This run uses the IHP SG13G2 PDK with a modified .lib file. The gates' delay, capacitance and power values were changed, so the results differ from those of the original IHP SG13G2. The other PDK files (.lef, .gds, wire RC) are unchanged.

--- src/rtl/ins_prefetch_buf.sv ---
// Instruction prefetch buffer: runs sequential fetches ahead of the core over a
// req/gnt/rvalid bus and discards stale data on flush or address mismatch.
module ins_prefetch_buf #(
    parameter int unsigned DEPTH    = 4,
    parameter logic [31:0] RESET_PC = 32'h0000_0000
) (
    input  logic        clk,
    input  logic        nrst,
    input  logic        exIns_ren,
    input  logic [31:0] exIns_addr,
    output logic        exIns_valid,
    output logic [31:0] exIns_in,
    input  logic        flush,
    input  logic [31:0] flush_addr,
    output logic        mem_req,
    output logic [31:0] mem_addr,
    input  logic        mem_gnt,
    input  logic        mem_rvalid,
    input  logic [31:0] mem_rdata
);

    localparam int unsigned PW = $clog2(DEPTH);
    localparam int unsigned CW = PW + 1;
    localparam logic [CW:0] DEPTH_C = (CW+1)'(DEPTH);

    typedef enum logic {FETCH, DRAIN} state_e;

    typedef struct packed {
        logic [31:0] addr;
        logic [31:0] data;
    } entry_t;

    state_e        state_q, state_d;
    logic [31:0]   pf_addr_q, pf_addr_d;
    logic [31:0]   mem_addr_q, mem_addr_d;
    logic          mem_req_q, mem_req_d;
    logic [CW-1:0] cnt_q, cnt_d;
    logic [CW-1:0] out_cnt_q, out_cnt_d;
    logic [CW-1:0] drop_cnt_q, drop_cnt_d;
    logic [PW-1:0] rd_ptr_q, rd_ptr_d;
    logic [PW-1:0] wr_ptr_q, wr_ptr_d;
    entry_t        fifo_q [DEPTH];

    logic [31:0]   oldest_addr, expected, target;
    logic          gnt, hit, mismatch, redirect, push, pop;
    logic [CW-1:0] live_out, drops_left;
    logic [CW:0]   credit_used;

    // Core read path; requests since the last redirect are contiguous, so the
    // oldest outstanding address is derived from pf_addr and out_cnt.
    always_comb begin
        oldest_addr = pf_addr_q - 32'({out_cnt_q, 2'b00});
        if (cnt_q != '0)          expected = fifo_q[rd_ptr_q].addr;
        else if (out_cnt_q != '0) expected = oldest_addr;
        else                      expected = pf_addr_q;
        hit         = exIns_ren && (cnt_q != '0) && (exIns_addr == fifo_q[rd_ptr_q].addr) && !flush;
        mismatch    = exIns_ren && (exIns_addr != expected);
        redirect    = flush || mismatch;
        target      = flush ? (flush_addr & 32'hFFFF_FFFC) : exIns_addr;
        exIns_valid = hit;
        exIns_in    = hit ? fifo_q[rd_ptr_q].data : 32'h0;
    end

    always_comb begin
        gnt        = mem_req_q && mem_gnt;
        push       = (state_q == FETCH) && mem_rvalid && !redirect;
        pop        = hit;
        live_out   = out_cnt_q + CW'(gnt) - CW'((state_q == FETCH) && mem_rvalid);
        drops_left = drop_cnt_q - CW'((state_q == DRAIN) && mem_rvalid);

        state_d    = state_q;
        pf_addr_d  = gnt ? pf_addr_q + 32'd4 : pf_addr_q;
        cnt_d      = cnt_q + CW'(push) - CW'(pop);
        out_cnt_d  = live_out;
        drop_cnt_d = drops_left;
        rd_ptr_d   = rd_ptr_q + PW'(pop);
        wr_ptr_d   = wr_ptr_q + PW'(push);

        if (redirect) begin
            // Everything still in flight becomes a response to throw away.
            pf_addr_d  = target;
            cnt_d      = '0;
            out_cnt_d  = '0;
            drop_cnt_d = drops_left + live_out;
            rd_ptr_d   = '0;
            wr_ptr_d   = '0;
            state_d    = (drop_cnt_d != '0) ? DRAIN : FETCH;
        end else if ((state_q == DRAIN) && (drops_left == '0)) begin
            state_d = FETCH;
        end

        credit_used = {1'b0, cnt_d} + {1'b0, out_cnt_d};
        mem_req_d   = (state_d == FETCH) && !redirect && (credit_used < DEPTH_C);
        mem_addr_d  = pf_addr_d;
    end

    always_ff @(posedge clk or negedge nrst) begin
        if (!nrst) begin
            state_q    <= FETCH;
            pf_addr_q  <= RESET_PC;
            mem_addr_q <= RESET_PC;
            mem_req_q  <= 1'b0;
            cnt_q      <= '0;
            out_cnt_q  <= '0;
            drop_cnt_q <= '0;
            rd_ptr_q   <= '0;
            wr_ptr_q   <= '0;
        end else begin
            state_q    <= state_d;
            pf_addr_q  <= pf_addr_d;
            mem_addr_q <= mem_addr_d;
            mem_req_q  <= mem_req_d;
            cnt_q      <= cnt_d;
            out_cnt_q  <= out_cnt_d;
            drop_cnt_q <= drop_cnt_d;
            rd_ptr_q   <= rd_ptr_d;
            wr_ptr_q   <= wr_ptr_d;
        end
    end

    // Entry storage needs no reset; occupancy is tracked by cnt.
    always_ff @(posedge clk) begin
        if (push) begin
            fifo_q[wr_ptr_q] <= '{addr: oldest_addr, data: mem_rdata};
        end
    end

    assign mem_req  = mem_req_q;
    assign mem_addr = mem_addr_q;

endmodule

--- config.mk ---
export PLATFORM = ihp-sg13g2
export DESIGN_NAME = ins_prefetch_buf
export DESIGN_NICKNAME = d
export VERILOG_FILES = /design/src/rtl/ins_prefetch_buf.sv
export SDC_FILE = /design/constraint.sdc
export NUM_CORES = 1
export LEC_CHECK = 0
export CORE_ASPECT_RATIO = 2
export CORE_MARGIN = 20
export CORE_UTILIZATION = 31
export CTS_CLUSTER_DIAMETER = 120
export DETAILED_ROUTE_END_ITERATION = 10
export DONT_BUFFER_PORTS = 1
export LIB_FILES = /design/modified/sg13g2_stdcell_typ_1p20V_25C.lib
export PLACE_DENSITY_LB_ADDON = 0.1
export SLEW_MARGIN = 0
export SYNTH_ARGS = -nofsm -noshare
export SYNTH_HDL_FRONTEND = slang
export SYNTH_SLANG_ARGS = --single-unit
export TNS_END_PERCENT = 1
--- constraint.sdc ---
create_clock -name clk -period 5.9 [get_ports clk]
set_input_delay 0.295 -clock clk [delete_from_list [all_inputs] [get_ports clk]]
set_output_delay 0.295 -clock clk [all_outputs]
set_load 0.005 [all_outputs]
--- ihp-sg13g2_excerpts/config.mk ---
# From ihp-sg13g2/config.mk (excerpt)
# A value set with ?= is a default, which the design's own settings replace.
export DONT_USE_CELLS += \
sg13g2_lgcp_1 \
sg13g2_sighold \
sg13g2_slgcp_1 \
sg13g2_dfrbp_2
export CORE_MARGIN ?= 17.5
export PLACE_DENSITY ?= 0.65
export MIN_ROUTING_LAYER    ?= Metal2
export MAX_ROUTING_LAYER    ?= Metal5
--- ihp-sg13g2_excerpts/tech.lef ---
# From ihp-sg13g2/lef/sg13g2_tech.lef (excerpt)
LAYER Metal2
  TYPE ROUTING ;
  DIRECTION VERTICAL ;
  PITCH 0.48 ;
  WIDTH 0.20 ;
END Metal2
LAYER Metal3
  TYPE ROUTING ;
  DIRECTION HORIZONTAL ;
  PITCH 0.42 ;
  WIDTH 0.20 ;
END Metal3
LAYER Metal4
  TYPE ROUTING ;
  DIRECTION VERTICAL ;
  PITCH 0.48 ;
  WIDTH 0.20 ;
END Metal4
LAYER Metal5
  TYPE ROUTING ;
  DIRECTION HORIZONTAL ;
  PITCH 0.42 ;
  WIDTH 0.20 ;
END Metal5
# From ihp-sg13g2/lef/sg13g2_stdcell.lef (excerpt)
SITE CoreSite
  CLASS CORE ;
  SIZE 0.48 BY 3.78 ;
END CoreSite
--- ihp-sg13g2_excerpts/setRC.tcl ---
# From ihp-sg13g2/setRC.tcl (excerpt)
# Resistance in kohm and capacitance in pF, per um of wire. Final timing uses extracted values instead.
set_layer_rc -layer Metal2 -resistance 2.53519E-03 -capacitance 1.69121E-04
set_layer_rc -layer Metal3 -resistance 1.54329E-03 -capacitance 1.82832E-04
set_layer_rc -layer Metal4 -resistance 6.31424E-04 -capacitance 1.66454E-04
set_layer_rc -layer Metal5 -resistance 6.84051E-04 -capacitance 8.57431E-05
set_wire_rc -signal -resistance 2.07259E-03 -capacitance 1.73072E-04
set_wire_rc -clock -resistance 2.48603E-03 -capacitance 1.44812E-04
--- ihp-sg13g2_excerpts/modified/cells.lib ---
/* modified .lib (not the original values) */
/* Excerpt of the modified library that the flow read. It holds, for a selection of cell families,
   the type with the most total area after synthesis of the first run. It also covers part of the
   worst setup path after synthesis of the first run. Delay tables are given for some arcs of that
   path, cut to the rows and columns near its slews and loads. Where several tables fit an arc's
   edges, the slowest sets its delay; tables that set no delay on this path are left out. Further
   tables are examples, with their first few index points only. Other cells, attributes and tables
   are omitted. */
/* /design/modified/sg13g2_stdcell_typ_1p20V_25C.lib (modified) */
library (sg13g2_stdcell_typ_1p20V_25C) {
  delay_model : table_lookup;
  capacitive_load_unit (1,pf);
  leakage_power_unit : "1pW";
  time_unit : "1ns";
  voltage_unit : "1V";
  input_threshold_pct_fall : 50;
  input_threshold_pct_rise : 50;
  nom_voltage : 1.2;
  output_threshold_pct_fall : 50;
  output_threshold_pct_rise : 50;
  slew_lower_threshold_pct_fall : 20;
  slew_lower_threshold_pct_rise : 20;
  slew_upper_threshold_pct_fall : 80;
  slew_upper_threshold_pct_rise : 80;
  power_lut_template (POWER_7x7ds1) {
    variable_1 : input_transition_time;
    variable_2 : total_output_net_capacitance;
  }
  lu_table_template (TIMING_DELAY_7x7ds1) {
    variable_1 : input_net_transition;
    variable_2 : total_output_net_capacitance;
  }
  power_lut_template (passive_POWER_7x1ds1) {
    variable_1 : input_transition_time;
  }
  cell (sg13g2_a221oi_1) {
    area : 14.5152;
    cell_leakage_power : 178.377;
    pin (Y) {
      direction : "output";
      function : "!((A1*A2)+(B1*B2)+C1)";
      timing () {
        related_pin : "B1";
        timing_sense : negative_unate;
        timing_type : combinational;
        when : "(A1 * !A2 * B2 * !C1)";
        cell_rise (TIMING_DELAY_7x7ds1) {
          index_1 ("0.0186, 0.0966");
          index_2 ("0.001, 0.0234, 0.039");
          values ( \
            "0.0753941, 0.234023, 0.342692", \
            "0.096463, 0.257501, 0.366641" \
          );
        }
      }
    }
    pin (A1) {
      direction : "input";
      capacitance : 0.0024919;
    }
    pin (A2) {
      direction : "input";
      capacitance : 0.00252207;
    }
    pin (B1) {
      direction : "input";
      capacitance : 0.00245661;
    }
    pin (B2) {
      direction : "input";
      capacitance : 0.0025373;
    }
    pin (C1) {
      direction : "input";
      capacitance : 0.00239896;
    }
  }
  cell (sg13g2_and2_1) {
    area : 9.072;
    cell_leakage_power : 198.158;
    pin (X) {
      direction : "output";
      function : "(A*B)";
    }
    pin (A) {
      direction : "input";
      capacitance : 0.0019832;
    }
    pin (B) {
      direction : "input";
      capacitance : 0.00197817;
    }
  }
  cell (sg13g2_and3_1) {
    area : 12.7008;
    pin (X) {
      direction : "output";
      function : "(A*B*C)";
      timing () {
        related_pin : "B";
        timing_sense : positive_unate;
        timing_type : combinational;
        cell_fall (TIMING_DELAY_7x7ds1) {
          index_1 ("0.0186, 0.0966");
          index_2 ("0.001, 0.0234");
          values ( \
            "0.0597485, 0.112203", \
            "0.0932732, 0.146681" \
          );
        }
      }
    }
    pin (A) {
      direction : "input";
      capacitance : 0.00197786;
    }
    pin (B) {
      direction : "input";
      capacitance : 0.00196124;
    }
    pin (C) {
      direction : "input";
      capacitance : 0.00196753;
    }
  }
  cell (sg13g2_buf_16) {
    area : 45.36;
    cell_leakage_power : 1122.17;
    pin (X) {
      direction : "output";
      function : "A";
    }
    pin (A) {
      direction : "input";
      capacitance : 0.0131284;
    }
  }
  cell (sg13g2_buf_4) {
    area : 14.5152;
    pin (X) {
      direction : "output";
      function : "A";
      timing () {
        related_pin : "A";
        timing_sense : positive_unate;
        timing_type : combinational;
        cell_fall (TIMING_DELAY_7x7ds1) {
          index_1 ("0.0186, 0.0966, 0.174");
          index_2 ("0.001, 0.0936");
          values ( \
            "0.0736846, 0.149442", \
            "0.117817, 0.194765", \
            "0.14694, 0.226349" \
          );
        }
      }
    }
    pin (A) {
      direction : "input";
      capacitance : 0.00285066;
    }
  }
  cell (sg13g2_dfrbpq_1) {
    area : 48.9888;
    cell_leakage_power : 403.308;
    pin (Q) {
      direction : "output";
      function : "IQ";
      timing () {
        related_pin : "CLK";
        timing_sense : non_unate;
        timing_type : rising_edge;
        cell_fall (TIMING_DELAY_7x7ds1) {
          index_1 ("0.0186, 0.0966");
          index_2 ("0.001, 0.0234");
          values ( \
            "0.154285, 0.209118", \
            "0.191894, 0.246853" \
          );
        }
      }
    }
    pin (CLK) {
      direction : "input";
      capacitance : 0.00221574;
      internal_power () {
        rise_power (passive_POWER_7x1ds1) {
          index_1 ("0.0186, 0.0966, 0.174");
          values ( \
            "0.00673855, 0.0065029, 0.00651901" \
          );
        }
      }
    }
    pin (D) {
      direction : "input";
      capacitance : 0.0011357;
    }
    pin (RESET_B) {
      direction : "input";
      capacitance : 0.00406933;
    }
    ff (IQ,IQN) {
      clear : "RESET_B'";
      clocked_on : "CLK";
      next_state : "D";
    }
  }
  cell (sg13g2_inv_1) {
    area : 5.4432;
    cell_leakage_power : 62.3732;
    pin (Y) {
      direction : "output";
      function : "!(A)";
      timing () {
        related_pin : "A";
        timing_sense : negative_unate;
        timing_type : combinational;
        cell_rise (TIMING_DELAY_7x7ds1) {
          index_1 ("0.0186, 0.0966, 0.174");
          index_2 ("0.001, 0.0234, 0.039");
          values ( \
            "0.0131614, 0.054334, 0.0820077", \
            "0.0254934, 0.0815226, 0.110299", \
            "0.031654, 0.103059, 0.135192" \
          );
        }
      }
    }
    pin (A) {
      direction : "input";
      capacitance : 0.00229396;
    }
  }
  cell (sg13g2_mux2_1) {
    area : 18.144;
    cell_leakage_power : 209.388;
    pin (X) {
      direction : "output";
      function : "(!S*A0)+(S*A1)";
      timing () {
        related_pin : "S";
        timing_sense : negative_unate;
        timing_type : combinational;
        when : "(A0 * !A1)";
        cell_fall (TIMING_DELAY_7x7ds1) {
          index_1 ("0.0186, 0.0966, 0.174, 0.3294");
          index_2 ("0.001, 0.0234, 0.039");
          values ( \
            "0.163556, 0.241527, 0.284157", \
            "0.202951, 0.280836, 0.32361", \
            "0.228054, 0.305801, 0.34875", \
            "0.264063, 0.34192, 0.384752" \
          );
        }
      }
      internal_power () {
        related_pin : "S";
        rise_power (POWER_7x7ds1) {
          index_1 ("0.0186, 0.0966");
          index_2 ("0.001, 0.0234");
          values ( \
            "0.00526453, 0.00548527", \
            "0.00521155, 0.0054211" \
          );
        }
      }
    }
    pin (A0) {
      direction : "input";
      capacitance : 0.00205761;
    }
    pin (A1) {
      direction : "input";
      capacitance : 0.00213461;
    }
    pin (S) {
      direction : "input";
      capacitance : 0.00373723;
    }
  }
  cell (sg13g2_nand2_1) {
    area : 7.2576;
    cell_leakage_power : 66.6214;
    pin (Y) {
      direction : "output";
      function : "!(A*B)";
    }
    pin (A) {
      direction : "input";
      capacitance : 0.00259734;
    }
    pin (B) {
      direction : "input";
      capacitance : 0.00268031;
    }
  }
  cell (sg13g2_nand2b_1) {
    area : 9.072;
    pin (Y) {
      direction : "output";
      function : "!(!A_N*B)";
      timing () {
        related_pin : "A_N";
        timing_sense : positive_unate;
        timing_type : combinational;
        cell_fall (TIMING_DELAY_7x7ds1) {
          index_1 ("0.0186, 0.0966");
          index_2 ("0.001, 0.0234, 0.039");
          values ( \
            "0.0457347, 0.115841, 0.162618", \
            "0.0692464, 0.139786, 0.186676" \
          );
        }
      }
    }
    pin (A_N) {
      direction : "input";
      capacitance : 0.00201796;
    }
    pin (B) {
      direction : "input";
      capacitance : 0.00272283;
    }
  }
  cell (sg13g2_nor2_1) {
    area : 7.2576;
    cell_leakage_power : 116.922;
    pin (Y) {
      direction : "output";
      function : "!(A+B)";
    }
    pin (A) {
      direction : "input";
      capacitance : 0.0031319;
    }
    pin (B) {
      direction : "input";
      capacitance : 0.00300663;
    }
  }
  cell (sg13g2_nor4_2) {
    area : 21.7728;
    pin (Y) {
      direction : "output";
      function : "!(A+B+C+D)";
      timing () {
        related_pin : "B";
        timing_sense : negative_unate;
        timing_type : combinational;
        cell_rise (TIMING_DELAY_7x7ds1) {
          index_1 ("0.0186, 0.0966, 0.174");
          index_2 ("0.001, 0.0468");
          values ( \
            "0.0925697, 0.331652", \
            "0.114642, 0.35488", \
            "0.129007, 0.373354" \
          );
        }
      }
    }
    pin (A) {
      direction : "input";
      capacitance : 0.00593165;
    }
    pin (B) {
      direction : "input";
      capacitance : 0.00588867;
    }
    pin (C) {
      direction : "input";
      capacitance : 0.00584222;
    }
    pin (D) {
      direction : "input";
      capacitance : 0.00569999;
    }
  }
  cell (sg13g2_o21ai_1) {
    area : 9.072;
    cell_leakage_power : 140.57;
    pin (Y) {
      direction : "output";
      function : "!((A1+A2)*B1)";
      timing () {
        related_pin : "A1";
        timing_sense : negative_unate;
        timing_type : combinational;
        cell_rise (TIMING_DELAY_7x7ds1) {
          index_1 ("0.0186, 0.0966, 0.174");
          index_2 ("0.001, 0.0234");
          values ( \
            "0.0541416, 0.181138", \
            "0.0772321, 0.207386", \
            "0.092246, 0.22985" \
          );
        }
      }
    }
    pin (A1) {
      direction : "input";
      capacitance : 0.00380985;
    }
    pin (A2) {
      direction : "input";
      capacitance : 0.00377488;
    }
    pin (B1) {
      direction : "input";
      capacitance : 0.00362688;
    }
  }
  cell (sg13g2_or4_1) {
    area : 14.5152;
    cell_leakage_power : 98.0461;
    pin (X) {
      direction : "output";
      function : "(A+B+C+D)";
      timing () {
        related_pin : "A";
        timing_sense : positive_unate;
        timing_type : combinational;
        cell_rise (TIMING_DELAY_7x7ds1) {
          index_1 ("0.0186, 0.0966");
          index_2 ("0.001, 0.0234, 0.039");
          values ( \
            "0.0520135, 0.105637, 0.13966", \
            "0.0851851, 0.138691, 0.172725" \
          );
        }
      }
    }
    pin (A) {
      direction : "input";
      capacitance : 0.00194089;
    }
    pin (B) {
      direction : "input";
      capacitance : 0.00187286;
    }
    pin (C) {
      direction : "input";
      capacitance : 0.00184829;
    }
    pin (D) {
      direction : "input";
      capacitance : 0.00178672;
    }
  }
  cell (sg13g2_tiehi) {
    area : 7.2576;
    cell_leakage_power : 89.4218;
    pin (L_HI) {
      direction : "output";
      function : "1";
    }
  }
  cell (sg13g2_xnor2_1) {
    area : 14.5152;
    cell_leakage_power : 260.988;
    pin (Y) {
      direction : "output";
      function : "!(A^B)";
      timing () {
        related_pin : "B";
        timing_sense : non_unate;
        timing_type : combinational;
        cell_rise (TIMING_DELAY_7x7ds1) {
          index_1 ("0.0186, 0.0966, 0.174");
          index_2 ("0.001, 0.0234");
          values ( \
            "0.0457258, 0.174804", \
            "0.0731759, 0.209736", \
            "0.0903915, 0.242982" \
          );
        }
      }
      internal_power () {
        related_pin : "B";
        rise_power (POWER_7x7ds1) {
          index_1 ("0.0186, 0.0966");
          index_2 ("0.001, 0.0234");
          values ( \
            "0.00453416, 0.00451531", \
            "0.00434196, 0.00443182" \
          );
        }
      }
    }
    pin (A) {
      direction : "input";
      capacitance : 0.00466609;
    }
    pin (B) {
      direction : "input";
      capacitance : 0.0042233;
    }
  }
}
(results with the modified .lib)
Yosys cells after proc, flatten, opt, wreduce, memory -nomap -nowiden:

Memory sizes are Yosys's and may differ from the RTL's.
Index checks and enable logic that the tools add are counted.

* flip-flop bits (word level): 47
* memory bits (writable): 256
* bits of input ports: 102
* output and inout bits: 66
* word-level logic and storage cells: 60
* memories: 1

Memories
* fifo_q: words 4, bits a word 64, rd ports 1, clocked after Yosys merged registers in 0, write ports 1, line 42 `entry_t fifo_q [DEPTH];`

* add/subtract/negate cells: 11
* order comparisons: 1
* eq/ne operators: 2
* mux-type cells: 16
* bitwise operators: 2
* reductions and logical operators: 19

Operator list (number)
* 2-to-1 mux 32 bit: 6
* adder 32 x 3 -> 32 bit (second input constant): 1
* equality test 32 bit: 1
* inequality test 32 bit: 1
* subtractor 32 x 5 -> 32 bit: 1
* logical AND 1 bit: 11
* 2-to-1 mux 3 bit: 3
* nonzero test 3 bit: 3
* subtractor 3 x 1 -> 3 bit: 3
* adder 3 x 1 -> 3 bit: 2
* 2-to-1 mux 1 bit: 5
* adder 2 x 1 -> 2 bit: 2
* adder 3 x 3 -> 4 bit: 1
* less-than comparator 4 x 3 -> 1 bit (second input constant): 1
* 2-to-1 mux 2 bit: 2
* adder 3 bit: 1
* logical NOT 3 bit: 1
* logical NOT 1 bit: 2
* inverter 1 bit: 2
* nonzero test 2 bit: 1
* logical OR 1 bit: 1

Longest topological paths before layout:

Gate-level depths: netlist of the first run.

* word-level depth: 14
* gate-level depth with buffers: 18
* depth with buffers taken out: 10

Worst setup path after synthesis of the first run:

OpenSTA, ideal clock, no wires.

* kind: register to register
* from: reg, netlist name mem_addr[4]
* to: mem fifo_q[0][35] in the netlist's numbering
* library setup time: 0.124 ns
* arrival: 2.015 ns
* data required time: 5.776 ns
* setup slack: 3.761 ns
* stages on the path, launching flop included: 18
* path buffers: 7
* clock period less this slack: 2.139 ns
* cells stage by stage: dfrbpq_1 > buf_4 > nand2b_1 > buf_4 > and3_1 > buf_4 > nor4_2 > nand3_1 > xnor2_1 > mux2_1 > a221oi_1 > buf_2 > nand4_1 > buf_4 > a21oi_2 > buf_16 > buf_16 > mux2_1

RTL lines (line)
* end, declared: 42

Worst setup path after layout of the first run:

* from: reg rd_ptr_q[1]
* to: out exIns_in[25]

* word-level cells in the longest chain between the ends: 5

RTL lines
* start, declared: line 40 `logic [PW-1:0] rd_ptr_q, rd_ptr_d;`
* start signal, assigned: line 116 `rd_ptr_q <= rd_ptr_d;`
* memory (4 x 64 bit)
* equality test 32 bit: line 56 `hit = exIns_ren && (cnt_q != '0) && (exIns_addr == fifo_q[rd_ptr_q].addr) && !flush;`
* logical AND 1 bit (2 in series): line 56
* named net exIns_valid: line 11 `output logic exIns_valid,`
* 2-to-1 mux 32 bit: line 61 `exIns_in = hit ? fifo_q[rd_ptr_q].data : 32'h0;`
* end, declared: line 12 `output logic [31:0] exIns_in,`

The timed path passes the listed nets, and every way through them passes these cells.

The excerpt's cells in the synthesized netlist of the first run:

Cells by type
* dfrbpq_1: number 303, area of all instances 14843.6 um^2
* mux2_1: number 319, area of all instances 5787.9 um^2
* xnor2_1: number 107, area of all instances 1553.1 um^2
* buf_16: number 24, area of all instances 1088.6 um^2
* nand2_1: number 95, area of all instances 689.5 um^2
* nor2_1: number 78, area of all instances 566.1 um^2
* o21ai_1: number 62, area of all instances 562.5 um^2
* and2_1: number 49, area of all instances 444.5 um^2
* a221oi_1: number 26, area of all instances 377.4 um^2
* nand2b_1: number 36, area of all instances 326.6 um^2
* buf_4: number 20, area of all instances 290.3 um^2
* inv_1: number 25, area of all instances 136.1 um^2
* or4_1: number 9, area of all instances 130.6 um^2
* nor4_2: number 5, area of all instances 108.9 um^2
* and3_1: number 7, area of all instances 88.9 um^2
* tiehi: number 1, area of all instances 7.3 um^2
* types not in the excerpt (20): number 488, area of all instances 6355.6 um^2
* total: number 1654, area of all instances 33357.5 um^2

Slew, load and delay along the worst setup path after synthesis of the first run:

OpenSTA, ideal clock, no wires.

* kind: register to register
* clock arrival at the launching flip-flop: 0.0000 ns

Arcs
* dfrbpq_1: pins CLK -> Q, edges rise -> fall, input slew 0.0000 ns, output load 0.0077 pF, arc delay 0.1618 ns
* buf_4: pins A -> X, edges fall -> fall, input slew 0.0338 ns, output load 0.0196 pF, arc delay 0.0976 ns
* nand2b_1: pins A_N -> Y, edges fall -> fall, input slew 0.0359 ns, output load 0.0027 pF, arc delay 0.0564 ns
* buf_4: pins A -> X, edges fall -> fall, input slew 0.0250 ns, output load 0.0147 pF, arc delay 0.0885 ns
* and3_1: pins B -> X, edges fall -> fall, input slew 0.0314 ns, output load 0.0027 pF, arc delay 0.0693 ns
* buf_4: pins A -> X, edges fall -> fall, input slew 0.0203 ns, output load 0.0226 pF, arc delay 0.0924 ns
* nor4_2: pins B -> Y, edges fall -> rise, input slew 0.0380 ns, output load 0.0095 pF, arc delay 0.1425 ns
* nand3_1: pins B -> Y, edges rise -> fall, input slew 0.1256 ns, output load 0.0042 pF, arc delay 0.0782 ns
* xnor2_1: pins B -> Y, edges fall -> rise, input slew 0.0520 ns, output load 0.0124 pF, arc delay 0.1250 ns
* mux2_1: pins S -> X, edges rise -> fall, input slew 0.1304 ns, output load 0.0049 pF, arc delay 0.2276 ns
* a221oi_1: pins B1 -> Y, edges fall -> rise, input slew 0.0485 ns, output load 0.0020 pF, arc delay 0.0910 ns
* buf_2: pins A -> X, edges rise -> rise, input slew 0.0768 ns, output load 0.0116 pF, arc delay 0.1185 ns
* nand4_1: pins C -> Y, edges rise -> fall, input slew 0.0446 ns, output load 0.0027 pF, arc delay 0.0742 ns
* buf_4: pins A -> X, edges fall -> fall, input slew 0.0587 ns, output load 0.0313 pF, arc delay 0.1214 ns
* a21oi_2: pins A1 -> Y, edges fall -> rise, input slew 0.0466 ns, output load 0.0200 pF, arc delay 0.0863 ns
* buf_16: pins A -> X, edges rise -> rise, input slew 0.0908 ns, output load 0.0818 pF, arc delay 0.1264 ns
* buf_16: pins A -> X, edges rise -> rise, input slew 0.0437 ns, output load 0.0377 pF, arc delay 0.0889 ns
* mux2_1: pins S -> X, edges rise -> fall, input slew 0.0289 ns, output load 0.0011 pF, arc delay 0.1692 ns

* arrival: 2.0150 ns
* data required time: 5.7760 ns
* setup slack: 3.7610 ns

(results with the modified .lib)
==> flow_summary.yaml, run 1 <==
worst_setup_path:
  reg2reg_depth: 14
  cp_data_required_time_ns: 5.61
  cp-startpoint: "rd_ptr_q[1]"
  crit_top_cell: "buf_1"
  slowest_stage: "nor3_1"
  path_class: "flop to primary output"
  worst-path-max-fanout: 8
  cp_cell_sequence: "buf_1 > buf_1 > buf_1 > buf_1 > mux2_1 > xnor2_1 > nand3_1 > o21ai_1 > nand4_1 > nor3_1 > buf_1 > buf_1 > and2_1"
  critPathMaxStageDelay_ns: 0.66
  reg2reg_from: "mem_addr[4]"
  crit_path_end_kind: "primary output"
  critPathLaunchType: "flop"
  critical_path_arrival_ns: 3.79
  rrSetupSlack_ns: 1.88
  r2r_end: "fifo_q[0][57]"
sta:
  timing.fmax_mhz: 245
  whs_ns: 0.0871
  min_period_ns: 4.08
  slew_viol_final: 0
  rsz0062_at_grt: "false"
  setup_viol: 0
  skew_ns: 0.00914
  hold_viol: 0
  fin_crit_sh_pct: 69.2
  setup_tns_ns: 0
  maxSlewHeadroom_pct: 67.4
  drv_fanout: 0
  postLayoutSetupSlackWorst_ns: 1.82
  worstMarginPinSlew_ns: 0.818
finish:
  final_area_um2: 35500
  areaGrowthSynthToFinish_pct: 6.28
  nNetsFinal: 1962
  final_core_util_pct: 33.2
  drive_gt1_share_pct: 3.55
  antenna_cells: 0
route:
  via_count: 12500
  wl_metal2_mm: 47.3
  wl_per_cell_um: 43.5
  dr_wl_metal3_mm: 30.5
  initialDrtViolationCount: 749
  totalWireLength_mm: 80.9
  dr.pass1.iters: 4
  antenna_left: 0
  drc_errors: 0
  vias_per_cell: 6.70
  top_layer_used: "Metal5"
  wl_metal4_mm: 3.08
cts:
  cts_setup_buffers: 0
  cts_tree: "built"
  root_buffer: "buf_16"
  ctsHtreeMaxLevel: 3
  clock_path_buffers: 3
  ctsHoldBuffers: 0
  ctsResizeCount: 0
  path_clk_slew_ns: 0.03
  cts_buffers: 47
  clk-insertion-delay-late_ns: 0.32
  cts_sinks: 303
floorplan:
  start_util_pct: 31.3
  die_w_um: 272
  die_y_um: 504
  n_tap_cell: 0
  dieArea_um2: 137000
  rows: 122
  coreArea_um2: 107000
  ios: 168
synth:
  yosysMostFrequentCell: "mux2_1"
  yosysWarningCount: 1
  yosysTopAreaCell: "dfrbpq_1"
  synth_top_cell_area_share_pct: 44.5
  synth.area.top_cells: "dfrbpq_1 44%, mux2_1 17%, mux4_1 6.4%"
  avgSynthCellArea_um2: 20.2
  synth_commonest_cells: "319 x mux2_1, 303 x dfrbpq_1, 135 x buf_1"
  synth_area_um2: 33400
  synth.distinct_cells: 36
  ys.flop_type: "dfrbpq_1"
  synth_seq_cells: 303
  ys_seq_area_share_pct: 44.5
  synth_cells: 1654
grt:
  grt_max_degree: 48
  grt_use_total_pct: 7.70
  gr-total-overflow: 0
  antenna_found_initial: 0
  first_global_vias: 12700
  grt_pass1_wl_mm: 113
place:
  io_buffers: 0
  dp_hpwl_mm: 64.5
  dp_slack_ns: 1.78
  routabilityCongestion: 0.492
  dpl_cell_area_um2: 33200
flow_run:
  max-cap-violations: 0
power_and_ir_drop:
  p_leak_nw: 6870
  p_per_area_nw_per_um2: 122
  peakVddDrop_mv: 2.27
worst_hold_path:
  hp-class: "primary input to async pin"
run_status:
  status: "complete, no violations"
power breakdown:
part / internal [W] / switching (W)
combinational: 0.000275 / 0.000345
sequential: 0.00192 / 0.0000943
clock: 0.00113 / 0.000564
total: 0.00333 / 0.00100
registers in the layout, indices dropped and copies added (netlist names):
signal and cells:
rd_ptr_q 2, fifo_q 256, mem_req 1, wr_ptr_q 2
state_q 1, mem_addr 32, cnt_q 3, drop_cnt_q 3
out_cnt_q 3
layout make-up:
cell class	instances	area (um2)
Multi-Input combinational cell	1096	15400
Sequential cell	303	14800
Clock inverter	1	5.44
Timing Repair Buffer	131	960
Inverter	25	136
Tie cell	256	1860
Clock buffer	49	2220
Fill cell	6778	71200
worst max-delay path, delay by kind of cell (launching register included):
kind | cells | cell delay (ns)
buffers and inverters | 6 | 1.69
AND/OR/NAND/NOR | 4 | 1.05
multiplexers | 1 | 0.27
flip-flops | 1 | 0.21
AO/OA/AOI/OAI | 1 | 0.17
XOR/XNOR | 1 | 0.08
worst max path at each step:
stage                         end  slack, ns  cells after the start
finish               exIns_in[25]       1.82                     13
global route         exIns_in[25]       1.23                     13
CTS                  exIns_in[25]       1.49                     13
detailed placement  fifo_q[0][63]       1.78                     14
global placement    fifo_q[0][53]       1.75                     14
floorplan           fifo_q[0][35]       3.76                     17
layout by cell type (no fill, tap or decap):
master / synthesis / routed
a221oi_1: 26 / 26
nor3_1: 27 / 27
tiehi: 1 / 256
nand2_1: 95 / 95
nand4_1: 39 / 39
nor3_2: 2 / 2
nor2b_1: 22 / 22
xor2_1: 29 / 29
and2_1: 49 / 49
a22oi_1: 7 / 7
o21ai_1: 62 / 62
buf_16: 24 / 49
mux2_1: 319 / 319
and3_1: 7 / 7
nand2b_1: 36 / 36
nor4_2: 5 / 5
a21o_1: 9 / 9
or3_1: 6 / 6
buf_1: 135 / 126
or2_1: 5 / 5
a21oi_1: 29 / 29
a21oi_2: 4 / 4
nand2_2: 1 / 1
nand3b_1: 8 / 8
inv_1: 25 / 26
mux4_1: 56 / 56
nor2_1: 78 / 78
and4_1: 4 / 4
xnor2_1: 107 / 107
dfrbpq_1: 303 / 303
buf_2: 41 / 5
nand3_1: 37 / 37
or4_1: 9 / 9
nor4_1: 18 / 18
logic make-up after synthesis:
| kind of cell | Yosys count | synth area share, % |
|---|---|---|
| AND/OR/NAND/NOR | 448 | 12.2 |
| multiplexers | 375 | 23.7 |
| buffers and inverters | 254 | 9.23 |
| flip-flops | 303 | 44.5 |
| other | 1 | 0.0218 |
| XOR/XNOR | 136 | 5.92 |
| AO/OA/AOI/OAI | 137 | 4.35 |
metrics by stage:
stage,power [W],instances
6_report,0.00434,1861
5_1_grt,0.00455,1861
4_1_cts,0.00438,1861
3_5_place_dp,0.00265,1811
3_3_place_gp,0.00265,1811
2_1_floorplan,0.00248,1909
metal layers:
metal	vias to the layer above	global-route usage (%)
Metal5	-	0
Metal2	5933	21.5
Metal1	6202	-
Metal3	332	10.3
Metal4	4	0.240
(Power assumes the default switching activity.)
==> run 2, diff against run 1 <==
Settings changed: ABC_AREA from default to 1.
Clock period 5.9 ns to 4.2 ns, I/O delays scaled along.
(results with the modified .lib)
==> run 2 against run 1 <==
Combinational power increased by 84%. Via count increased by 31%. Setup slack got worse by 1.1 ns. Routed wire length increased by 6.4%. Critical path type unchanged.
==> flow_summary.yaml, run 2 <==
finish:
  drive_gt1_share_pct: 9.86
  final_area_um2: 37300
  layout.cells.non_filler: 2778
  layout_common_cells: "544 x nand2_1, 334 x inv_1, 303 x dfrbpq_1"
  layout_commonest_cell: "nand2_1"
  antenna_cells: 0
  nNetsFinal: 2879
  areaGrowthSynthToFinish_pct: 9.02
  largest_reg_flops: 256
  top_register: "fifo_q"
cts:
  clock_path_buffers: 3
  cts_setup_buffers: 0
  cts_buffers: 47
  path_clk_slew_ns: 0.03
  ctsResizeCount: 0
  cts_tree: "built"
  ctsHtreeMaxLevel: 3
  cts_sinks: 303
  ctsHoldBuffers: 41
  clk-insertion-delay-late_ns: 0.32
  root_buffer: "buf_16"
worst_hold_path:
  hp-start: "flush"
  hp-class: "primary input to flop"
  whs_path_depth: 4
  hold_end: "mem_addr[17]"
synth:
  yosysMostFrequentCell: "nand2_1"
  yosysTopAreaCell: "dfrbpq_1"
  synth_seq_cells: 303
  synth.distinct_cells: 38
  avgSynthCellArea_um2: 14.3
  synth.area.top_cells: "dfrbpq_1 43%, nand2_1 12%, o21ai_1 6.7%"
  yosysWarningCount: 1
  synth_top_cell_area_share_pct: 43.4
  synth_area_um2: 34200
  ys_seq_area_share_pct: 43.4
  synth_commonest_cells: "544 x nand2_1, 333 x inv_1, 303 x dfrbpq_1"
  ys.flop_type: "dfrbpq_1"
  synth_cells: 2401
sta:
  maxSlewHeadroom_pct: 85.0
  hold_viol: 0
  worstMarginPinSlew_ns: 0.376
  slew_viol_final: 0
  timing.fmax_mhz: 284
  min_period_ns: 3.52
  setup_tns_ns: 0
  whs_ns: 0.0723
  setup_viol: 0
  drv_fanout: 0
  rsz0062_at_grt: "false"
  skew_ns: 0.00971
  fin_crit_sh_pct: 83.8
worst_setup_path:
  critPathMaxStageDelay_ns: 0.34
  crit_top_cell: "buf_1"
  crit_family: "buffers and inverters"
  critPathLaunchType: "flop"
  reg2reg_depth: 26
  reg2reg_from: "rd_ptr_q[0]"
  cp_cell_sequence: "buf_1 > buf_1 > buf_1 > a21oi_1 > a22oi_1 > o21ai_1 > nor4_1 > and4_1 > nand4_1 > inv_1 > nand3_1 > inv_1 > buf_1 > buf_1 > nand3_1 > inv_1"
  slowest_stage: "buf_1"
  crit_path_end_kind: "primary output"
  cp_data_required_time_ns: 3.99
  critical_path_arrival_ns: 3.31
  path_buf_inv: 8
  worst-path-max-fanout: 8
  r2r_end: "fifo_q[1][0]"
  path_class: "flop to primary output"
  rrSetupSlack_ns: 0.91
place:
  routabilityCongestion: 0.510
  dpl_cell_area_um2: 34300
  dp_cells: 2679
  dp_hpwl_mm: 70.5
  io_buffers: 0
route:
  drc_errors: 0
  dr_wl_metal3_mm: 29.9
  initialDrtViolationCount: 966
  wl_metal4_mm: 3.56
  dr.pass1.iters: 5
  wl_metal2_mm: 52.7
  via_count: 16300
  vias_per_cell: 5.86
  wl_per_cell_um: 31.0
  antenna_left: 0
  totalWireLength_mm: 86.1
floorplan:
  ios: 168
  start_util_pct: 31.4
  n_tap_cell: 0
  die_w_um: 275
  rows: 123
  coreArea_um2: 109000
  die_y_um: 510
  dieArea_um2: 140000
power_and_ir_drop:
  p_leak_nw: 6820
  p_per_area_nw_per_um2: 171
  peakVddDrop_mv: 4.23
run_status:
  status: "complete, no violations"
grt:
  gr-total-overflow: 0
  antenna_found_initial: 1
  first_global_vias: 15700
  grt_max_degree: 39
  grt_use_total_pct: 7.92
  grt_pass1_wl_mm: 123
flow_run:
  max-cap-violations: 0
run 2: changes by cell type after synthesis, moves of 85 or more:
cell / change
a21oi_1: +115
nand2_1: +449
a21oi_2: +94
inv_1: +308
o21ai_1: +190
xnor2_1: -85
nand3_1: +157
mux2_1: -309
run 2: per-stage QoR:
| step | worst slack, ns | utilization (%) | total power (W) |
|---|---|---|---|
| after floorplan | 2.05 | - | 0.00357 |
| after global placement | 0.802 | 31.5 | 0.00396 |
| after detailed placement | 0.830 | 31.5 | 0.00397 |
| after CTS | 0.523 | 34.1 | 0.00644 |
| after global routing | 0.289 | 34.2 | 0.00673 |
| final | 0.679 | 34.2 | 0.00638 |
run 2: logic make-up (layout without fill, tap and decap cells):
| logic type | after synthesis | count (layout) | synth area share [%] |
|---|---|---|---|
| other | 1 | 256 | 0.0212 |
| flip-flops | 303 | 303 | 43.4 |
| multiplexers | 10 | 10 | 0.530 |
| XOR/XNOR | 24 | 24 | 1.02 |
| AO/OA/AOI/OAI | 537 | 537 | 16.2 |
| buffers and inverters | 523 | 645 | 15.0 |
| AND/OR/NAND/NOR | 1003 | 1003 | 23.9 |
run 2: how the worst max path moves through the flow:
stage | start | end | slack (ns) | cells after the start
floorplan | mem_addr[2] | fifo_q[1][56] | 2.05 | 29
global placement | rd_ptr_q[0] | fifo_q[1][0] | 0.80 | 26
detailed placement | rd_ptr_q[0] | fifo_q[1][0] | 0.83 | 26
CTS | rd_ptr_q[0] | exIns_in[25] | 0.52 | 16
global route | rd_ptr_q[0] | exIns_in[25] | 0.29 | 16
finish | rd_ptr_q[0] | exIns_in[5] | 0.68 | 16
run 2: final cells by class:
type | count | area, um2
clock buffers | 49 | 2220
clock inverters | 1 | 5.44
fillers | 7335 | 71800
inverters | 340 | 1870
multi-input cells | 1574 | 14200
flip-flops and latches | 303 | 14800
tie cells | 256 | 1860
repair buffers | 255 | 2270
run 2: worst reg2reg max path: cells and delay by family (launching register included):
kind	cells	stage delay, ns
buffers and inverters	9	1.42
and+or+nand+nor	14	1.01
AOI/OAI and AO/OA	3	0.41
DFF	1	0.28
run 2: power breakdown:
| group | internal (W) | switching (W) |
|---|---|---|
| logic | 0.000380 | 0.000765 |
| clock network | 0.00159 | 0.000812 |
| registers | 0.00267 | 0.000159 |
| total | 0.00464 | 0.00174 |
run 2: layer usage:
layer	part of all wire, %	track usage (%)	vias to the layer above
Metal5	0	0	-
Metal3	35	9.65	386
Metal1	-	-	8395
Metal2	61	23.6	7498
Metal4	4.1	0	0
==> run 3, diff against run 2 <==
Clock period 4.2 ns to 2.89 ns, I/O delays scaled along.
(results with the modified .lib)
==> run 3 against run 2 <==
Global-route usage rose by 0.25 points. Critical path depth rose by 11. Cell area rose by 4.6%. Via count rose by 3.2%. Clock power rose by 45%. Die area did not move. Routed wire length rose by 2.4%. Clock-buffer cell count did not move. Register-to-register slack got worse by 0.65 ns. Utilization rose by 1.6 points. Non-clock buffer count rose by 140. Worst hold slack got worse by 0.0038 ns. Critical endpoint is now fifo_q[3][30].
==> flow_summary.yaml, run 3 (same netlist as run 2, synthesis figures left out) <==
place:
  dp_cells: 2762
  dpl_cell_area_um2: 35100
  routabilityCongestion: 0.515
  dp_slack_ns: -0.0771
  dp_hpwl_mm: 71.7
  io_buffers: 0
sta:
  slew_viol_final: 0
  drv_fanout: 0
  min_period_ns: 2.63
  maxSlewHeadroom_pct: 86.0
  timing.fmax_mhz: 380
  skew_ns: 0.0148
  hold_viol: 0
  rsz0062_at_grt: "true"
  setup_viol: 0
  postLayoutSetupSlackWorst_ns: 0.260
  fin_crit_sh_pct: 91.0
  worstMarginPinSlew_ns: 0.350
worst_setup_path:
  cp_data_required_time_ns: 3.08
  critical_path_arrival_ns: 2.82
  critPathLaunchType: "flop"
  path_class: "flop to flop"
  reg2reg_depth: 27
  worst-path-max-fanout: 7
  reg2reg_from: "mem_addr[3]"
  crit_path_end_kind: "flop"
  r2r_end: "fifo_q[3][30]"
  rrSetupSlack_ns: 0.26
grt:
  first_global_vias: 16300
  grt_max_degree: 48
  antenna_found_initial: 0
  grt_pass1_wl_mm: 127
  grt_use_total_pct: 8.16
  gr-total-overflow: 0
cts:
  cts_buffers: 47
  cts_sinks: 303
  ctsHtreeMaxLevel: 3
  cts_tree: "built"
  clk-insertion-delay-late_ns: 0.32
  root_buffer: "buf_16"
  path_clk_slew_ns: 0.03
  clock_path_buffers: 3
flow_run:
  max-cap-violations: 0
finish:
  layout_common_cells: "541 x nand2_1, 332 x inv_1, 300 x dfrbpq_1"
  layout_commonest_cell: "nand2_1"
  drive_gt1_share_pct: 12.5
  top_register: "fifo_q"
  final_area_um2: 39000
  nNetsFinal: 3019
  layout.cells.non_filler: 2921
  areaGrowthSynthToFinish_pct: 14.0
  largest_reg_flops: 256
floorplan:
  coreArea_um2: 109000
  dieArea_um2: 140000
  die_w_um: 275
  start_util_pct: 31.4
  die_y_um: 510
  n_tap_cell: 0
  ios: 168
  rows: 123
route:
  dr_wl_metal3_mm: 30.4
  totalWireLength_mm: 88.2
  dr.pass1.iters: 4
  drc_errors: 0
  via_count: 16800
  wl_per_cell_um: 30.2
  wl_metal4_mm: 4.31
  vias_per_cell: 5.75
  initialDrtViolationCount: 1044
  wl_metal2_mm: 53.4
  antenna_left: 0
run_status:
  status: "complete, no violations"
worst_hold_path:
  hp-class: "primary input to flop"
  hp-start: "flush"
  hold_end: "mem_addr[27]"
  whs_path_depth: 4
power_and_ir_drop:
  peakVddDrop_mv: 3.23
  p_leak_nw: 6680
  p_per_area_nw_per_um2: 240
  p_total_w: 0.00937
## run 3: cell types whose count changed in the layout (fill, tap and decap cells not counted), moves of 9 or more
cell           before  now
buf_4               0    9
buf_1             190  205
dlygate4sd3_1      42   87
buf_2              23   92
## run 3: layout make-up
class                      count  area, um2
tie                          256       1860
multi-input combinational   1574      14300
sequential                   303      14800
antenna                        3       16.3
clock buffer                  49       2220
timing repair buffer         395       3920
clock inverter                 1       5.44
fill                        7234      70100
inverter                     340       1870
## run 3: power breakdown
| part | internal (W) | total (W) | switching, W |
|---|---|---|---|
| clock network | 0.00231 | 0.00349 | 0.00117 |
| registers | 0.00388 | 0.00408 | 0.000205 |
| logic | 0.000625 | 0.00179 | 0.00117 |
| total | 0.00682 | 0.00937 | 0.00255 |
## run 3: how the worst max path moves through the flow
stage,from,endpoint,slack (ns)
global placement,rd_ptr_q[0],fifo_q[0][3],-0.06
finish,mem_addr[3],fifo_q[3][30],0.26
floorplan,mem_addr[2],fifo_q[1][56],0.74
CTS,rd_ptr_q[0],fifo_q[0][3],-0.02
global route,mem_addr[3],fifo_q[0][46],-0.007
detailed placement,rd_ptr_q[0],fifo_q[0][3],-0.08
## run 3: critical path, cell delays in order (launching register included)
cell and delay, ns:
dfrbpq_1 0.19, inv_1 0.05, nand2_1 0.06, a21oi_2 0.07, inv_2 0.02, nand2_1 0.05, nand4_1 0.19, nor2b_2 0.12
nand3_1 0.12, xnor2_1 0.09, buf_2 0.15, nand2_2 0.04, nand2_1 0.03, nand2_1 0.03, nand2_1 0.03, nand2b_2 0.03
a21oi_1 0.09, nand3_1 0.13, nand2_2 0.04, nand3_1 0.15, inv_2 0.03, nand2_2 0.04, nor2_2 0.05, buf_2 0.20
buf_2 0.22, buf_1 0.17, nor2_1 0.05, a21oi_2 0.04
## run 3: through the flow
| step | hold WS (ns) | setup TNS (ns) | utilization (%) |
|---|---|---|---|
| floorplan | 0.227 | 0 | - |
| global placement | 0.230 | -0.517 | 32.1 |
| detailed placement | 0.232 | -0.801 | 32.1 |
| CTS | 0.00709 | -0.0316 | 35.5 |
| global route | 0.00619 | -0.0108 | 35.7 |
| finish | 0.0685 | 0 | 35.7 |
## run 3: timing repair
item,CTS,global route
setup endpoints to repair,62,247
hold buffers,86,1
gates resized for setup,7,28
setup buffers,3,8
pin swaps,2,4
hold endpoints to repair,206,1
## run 3: layer usage
layer,share of wire [%],up-vias,track usage (%)
Metal5,0.050,-,0
Metal3,34,416,9.94
Metal1,-,8704,-
Metal4,4.9,3,0.333
Metal2,61,7681,24.0
